File: config.mk
export PLATFORM = asap7
export DESIGN_NAME = dds_amp_scale
export DESIGN_NICKNAME = d
export VERILOG_FILES = /design/src/rtl/dds_amp_scale.sv
export SDC_FILE = /design/constraint.sdc
export NUM_CORES = 1
export LEC_CHECK = 0
export ABC_AREA = 0
export BUFFER_PORTS_ARGS = -buffer_cell BUFx2_ASAP7_75t_R
export CORE_UTILIZATION = 35
export CORNER = TC
export CTS_BUF_LIST = BUFx4_ASAP7_75t_R BUFx8_ASAP7_75t_R
export CTS_CLUSTER_DIAMETER = 25
export DETAILED_ROUTE_END_ITERATION = 8
export SETUP_SLACK_MARGIN = 20.0
export SLEW_MARGIN = 40
export SYNTH_ARGS = -nofsm -noshare
export SYNTH_HDL_FRONTEND = slang
export SYNTH_SLANG_ARGS = --single-unit
File: constraint.sdc
# times in ps, capacitances in fF
create_clock -name clk -period 745 [get_ports clk]
set_input_delay 74.5 -clock clk [delete_from_list [all_inputs] [get_ports clk]]
set_output_delay 74.5 -clock clk [all_outputs]
set_load 0.5 [all_outputs]
File: src/rtl/dds_amp_scale.sv
// dds_amp_scale: applies an 8-bit amplitude gain to an offset-binary DDS sample stream.
// The gain changes only at waveform period boundaries. Define AMP_RAMP_EN to step the gain by RAMP_STEP per period.
`default_nettype none

module dds_amp_scale #(
    parameter int RAMP_STEP = 8
) (
    input  logic       clk,
    input  logic       rst,
    input  logic [7:0] a_ver,
    input  logic [7:0] wave_dat,
    input  logic       wave_vld,
    input  logic       phase_wrap,
    output logic [7:0] dac_dat,
    output logic       dac_vld,
    output logic [7:0] gain_cur,
    output logic       gain_pend
);

    if (RAMP_STEP < 1 || RAMP_STEP > 255) begin : g_param_check
        $error("RAMP_STEP must be in 1..255");
    end

    logic [7:0]        tgt;
    logic [7:0]        gain_next;
    logic              wrap_q;
    logic [7:0]        gain_sel;
    logic signed [8:0] s_in;
    logic signed [8:0] s1;
    logic [7:0]        g1;
    logic              v1;
    logic signed [17:0] prod;
    logic signed [9:0]  y;
    logic [7:0]        y_clamp;

    assign wrap_q = wave_vld & phase_wrap;

`ifdef AMP_RAMP_EN
    localparam logic [7:0] STEP = 8'(RAMP_STEP);

    // Bounded step toward the target; the step never passes tgt, so it cannot wrap.
    always_comb begin
        gain_next = gain_cur;
        if (tgt > gain_cur) begin
            if ((tgt - gain_cur) > STEP) gain_next = gain_cur + STEP;
            else                         gain_next = tgt;
        end else if (tgt < gain_cur) begin
            if ((gain_cur - tgt) > STEP) gain_next = gain_cur - STEP;
            else                         gain_next = tgt;
        end
    end
`else
    assign gain_next = tgt;
`endif

    // The wrap sample itself takes the new gain.
    assign gain_sel = wrap_q ? gain_next : gain_cur;
    assign s_in     = 9'($signed({1'b0, wave_dat}) - 9'sd128);

    always_ff @(posedge clk or posedge rst) begin
        if (rst) begin
            tgt       <= 8'd0;
            gain_cur  <= 8'd0;
            gain_pend <= 1'b0;
        end else begin
            tgt       <= a_ver;
            gain_pend <= (tgt != gain_cur);
            if (wrap_q) gain_cur <= gain_next;
        end
    end

    always_ff @(posedge clk or posedge rst) begin
        if (rst) begin
            s1 <= 9'sd0;
            g1 <= 8'd0;
            v1 <= 1'b0;
        end else begin
            v1 <= wave_vld;
            if (wave_vld) begin
                s1 <= s_in;
                g1 <= gain_sel;
            end
        end
    end

    // Product of +/-128 by 0..255 stays within 18 bits; floor shift keeps the result within 10 bits.
    assign prod = s1 * $signed({1'b0, g1});
    assign y    = 10'sd128 + $signed(prod[17:8]);

    always_comb begin
        y_clamp = y[7:0];
        if (y < 10'sd0)        y_clamp = 8'd0;
        else if (y > 10'sd255) y_clamp = 8'd255;
    end

    always_ff @(posedge clk or posedge rst) begin
        if (rst) begin
            dac_dat <= 8'd128;
            dac_vld <= 1'b0;
        end else begin
            dac_vld <= v1;
            if (v1) dac_dat <= y_clamp;
        end
    end

endmodule

`default_nettype wire

==> impl_metrics.json <==
{
  "result_of_the_run": "complete, no violations",
  "syn_area_per_cell_um2": 0.125,
  "ioPinCount": 38,
  "worstMarginPinSlew_ps": 181,
  "hold_viol_final": 0,
  "setup_viol_count_final": 0,
  "timing.rr.end": "dac_dat[0]$_DFFE_PP0P_",
  "final_cell_mix": "INVx1_ASAP7_75t_R, BUFx3_ASAP7_75t_R, NOR2x1_ASAP7_75t_R, DFFASRHQNx1_ASAP7_75t_R, TIEHIx1_ASAP7_75t_R",
  "total_count_of_max_transition_violations_in_the_final_report": 0,
  "hold_path.startpoint": "a_ver[0]",
  "holdPathStages": 1,
  "mostFrequentLayoutCell": "INVx1_ASAP7_75t_R",
  "reg2reg_from": "g1[3]$_DFFE_PP0P_",
  "grt_setup_unrepaired": "false",
  "timing.slew.headroom_pct": 43.4,
  "clock_tree.root_cell": "BUFx4_ASAP7_75t_R",
  "nets": 700,
  "drive_above_1_share_pct": 37.8,
  "r2r_setup_slk_ps": 51,
  "area.growth.synth_to_final_pct": 17.9,
  "start_util_pct": 35.4,
  "dp_hpwl_um": 949,
  "grt_max_degree": 44,
  "fill_cells": 933,
  "grt_pass1_vias": 4429,
  "place_congestion": 0.562,
  "ys_warn_count": 1,
  "crit_path_max_incr_delay_ps": 80,
  "drt_iter0_markers": 78,
  "final.min_clock_period_ps": 694,
  "synth.ff_latch_count": 43,
  "cap_viol_max_count": 0,
  "synth_area_um2": 65.1,
  "pre_repair_dr_iteration_count": 3,
  "postPlaceCellArea_um2": 73.2,
  "tritoncts": "done",
  "crit_path_max_fanout": 7,
  "timing.final.crit_share_pct": 93.1,
  "critPathArrivalTime_ps": 732,
  "clock_skew_after_layout_ps": 4.24,
  "remaining_drc_errors": 0,
  "timing.critical_path.max_delay_family": "adder cells",
  "core_region_area_um2": 184,
  "detail_route.wirelength_um": 1140,
  "clk_latency_ps": 58,
  "placementRows": 50,
  "synth_cell_types": 33,
  "global_route.usage.total_pct": 5.87,
  "final_antenna_net_count": 0,
  "total_number_of_clock_tree_sinks": 43,
  "synthesis.instances": 522,
  "antenna_cells_inserted": 0,
  "worst_setup_hold_path_clk_slew_ps": 29,
  "min_path_type": "in2reg",
  "cts_buffers": 5,
  "grt_pass1_wl_um": 1970,
  "ff2ff_path_depth": 17,
  "die_height_um": 15.6,
  "finalInstanceArea_um2": 76.8,
  "hold_path_end": "gain_next[0]$_DFF_PP0_",
  "achievable-frequency_mhz": 1440,
  "cp_cell_sequence": "XNOR2x1 > XOR2x2 > AND2x2 > FAx1 > INVx1 > FAx1 > INVx1 > FAx1 > BUFx3 > MAJx2 > MAJx2 > MAJx2 > AND2x2 > OR5x1 > AND3x1 > AND5x2 > OAI22x1",
  "synth_sequential_area_ratio_pct": 25.0,
  "floorplan.die_area_um2": 245,
  "io_buffer_count": 37,
  "cts_max_path_buffers": 2,
  "vias": 4586,
  "grt.overflow.total": 0,
  "place_worst_setup_slack_ps": -15.3,
  "endpoint_kind": "flip-flop",
  "critical_path_class": "reg2reg",
  "routed_wire_length_per_instance_um": 1.53,
  "die_w_um": 15.6,
  "critPathSlowestCell": "DFFASRHQNx1_ASAP7_75t_R",
  "pnr_worst_setup_slack_ps": 51.1,
  "crit_path_launch_type": "flip-flop",
  "vias_per_cell": 6.19,
  "worst_ep_required_time_ps": 783,
  "utilization_pct": 41.8,
  "clock_tree.htree_level_count": 2,
  "worstPathBufferInverterCount": 3
}
[cell usage after synthesis]
library cell,count,area [µm²]
OA211x2_ASAP7_75t_R,15,1.75
DFFASRHQNx1_ASAP7_75t_R,43,16.3
FAx1_ASAP7_75t_R,40,8.16
MAJx2_ASAP7_75t_R,17,2.23
BUFx2_ASAP7_75t_R,24,1.75
AND5x1_ASAP7_75t_R,2,0.233
XOR2x2_ASAP7_75t_R,16,2.57
NOR2x2_ASAP7_75t_R,1,0.146
OR5x1_ASAP7_75t_R,4,0.467
AND2x2_ASAP7_75t_R,13,1.14
TIEHIx1_ASAP7_75t_R,1,0.0437
AOI21x1_ASAP7_75t_R,11,1.28
AND4x1_ASAP7_75t_R,4,0.408
OA21x2_ASAP7_75t_R,15,1.53
OAI22x1_ASAP7_75t_R,8,1.17
OR2x2_ASAP7_75t_R,24,2.10
AND5x2_ASAP7_75t_R,1,0.292
OA22x2_ASAP7_75t_R,2,0.292
OAI21x1_ASAP7_75t_R,2,0.233
NAND2x1_ASAP7_75t_R,20,1.75
AND3x1_ASAP7_75t_R,19,1.66
AO221x1_ASAP7_75t_R,1,0.146
AO32x1_ASAP7_75t_R,3,0.350
XNOR2x1_ASAP7_75t_R,3,0.525
OR4x1_ASAP7_75t_R,13,1.33
BUFx3_ASAP7_75t_R,2,0.175
NOR2x1_ASAP7_75t_R,51,4.46
INVx1_ASAP7_75t_R,100,4.37
AO21x1_ASAP7_75t_R,21,1.84
XNOR2x2_ASAP7_75t_R,31,4.97
NOR3x1_ASAP7_75t_R,1,0.160
OR3x1_ASAP7_75t_R,13,1.14
AOI22x1_ASAP7_75t_R,1,0.146
[what timing repair did]
item,CTS,global route
cloned,0,0
hold buffers,0,0
setup endpoints to repair,8,7
resized for setup,1,2
pin swaps,3,12
setup buffers,10,19
[cells by family (layout without fill, tap and decap cells)]
| group | count (synthesis) | after routing | share of synthesized area [%] |
|---|---|---|---|
| adder cells (fa/ha/maj) | 57 | 57 | 16.0 |
| buffers and inverters | 126 | 203 | 9.67 |
| XOR/XNOR | 50 | 50 | 12.4 |
| other | 1 | 43 | 0.0672 |
| AND/OR/NAND/NOR | 166 | 166 | 23.5 |
| flip-flops | 43 | 43 | 25.0 |
| AO/OA/AOI/OAI | 79 | 79 | 13.4 |
[layout make-up]
cell class                 instances  area (µm²)  area share, %
tap                              100        2.92           3.80
inverter                         100        4.42           5.75
timing repair buffer              95        7.89           10.3
sequential                        43        16.3           21.2
clock inverter                     2       0.190          0.247
multi-input combinational        352        42.5           55.4
tie                               43        1.88           2.45
clock buffer                       6       0.685          0.893
[how the worst max path moves through the flow]
stage,start,to,slack [ps],cells past startpoint
2_1_floorplan,g1[1]$_DFFE_PP0P_,dac_dat[0]$_DFFE_PP0P_,-5,16
3_3_place_gp,g1[3]$_DFFE_PP0P_,dac_dat[0]$_DFFE_PP0P_,2,17
3_5_place_dp,g1[4]$_DFFE_PP0P_,dac_dat[0]$_DFFE_PP0P_,-15,17
4_1_cts,s1[4]$_DFFE_PP0P_,dac_dat[0]$_DFFE_PP0P_,24,17
5_1_grt,g1[3]$_DFFE_PP0P_,dac_dat[0]$_DFFE_PP0P_,20,18
6_report,g1[3]$_DFFE_PP0P_,dac_dat[0]$_DFFE_PP0P_,51,17
[routing by layer]
metal  global-route usage [%]  part of all wire (%)  wire (µm)
M3                       13.1                    54        612
M2                       12.7                    38        429
M4                       1.88                   7.6         86
M7                          0                     0          0
M5                      0.485                  0.62          7
M6                          0                     0          0
[per-stage QoR]
stage | instances | setup TNS (ps) | hold WS, ps
CTS | 722 | 0 | 11.1
global placement | 704 | 0 | 55.8
global route | 741 | 0 | 8.08
detailed placement | 704 | -95.5 | 56.1
floorplan | 564 | -26.2 | 54.0
finish | 741 | 0 | 12.1
[flip-flops by register name, indices dropped and copies added, names as in the netlist]
name and count:
s1 8, g1 8, gain_pend 1, gain_cur 8, dac_dat 8, dac_vld 1, gain_next 8, v1 1
[worst reg2reg max path, stage by stage, from the launching register on]
cell	delay [ps]
DFFASRHQNx1_ASAP7_75t_R	80
XNOR2x1_ASAP7_75t_R	41
XOR2x2_ASAP7_75t_R	47
AND2x2_ASAP7_75t_R	28
FAx1_ASAP7_75t_R	53
INVx1_ASAP7_75t_R	19
FAx1_ASAP7_75t_R	38
INVx1_ASAP7_75t_R	19
FAx1_ASAP7_75t_R	72
BUFx3_ASAP7_75t_R	28
MAJx2_ASAP7_75t_R	31
MAJx2_ASAP7_75t_R	31
MAJx2_ASAP7_75t_R	27
AND2x2_ASAP7_75t_R	28
OR5x1_ASAP7_75t_R	48
AND3x1_ASAP7_75t_R	20
AND5x2_ASAP7_75t_R	42
OAI22x1_ASAP7_75t_R	22
Power is left out: the tool's default activity adds up to more than one toggle a clock period on the data nets, which glitch-free logic cannot reach.
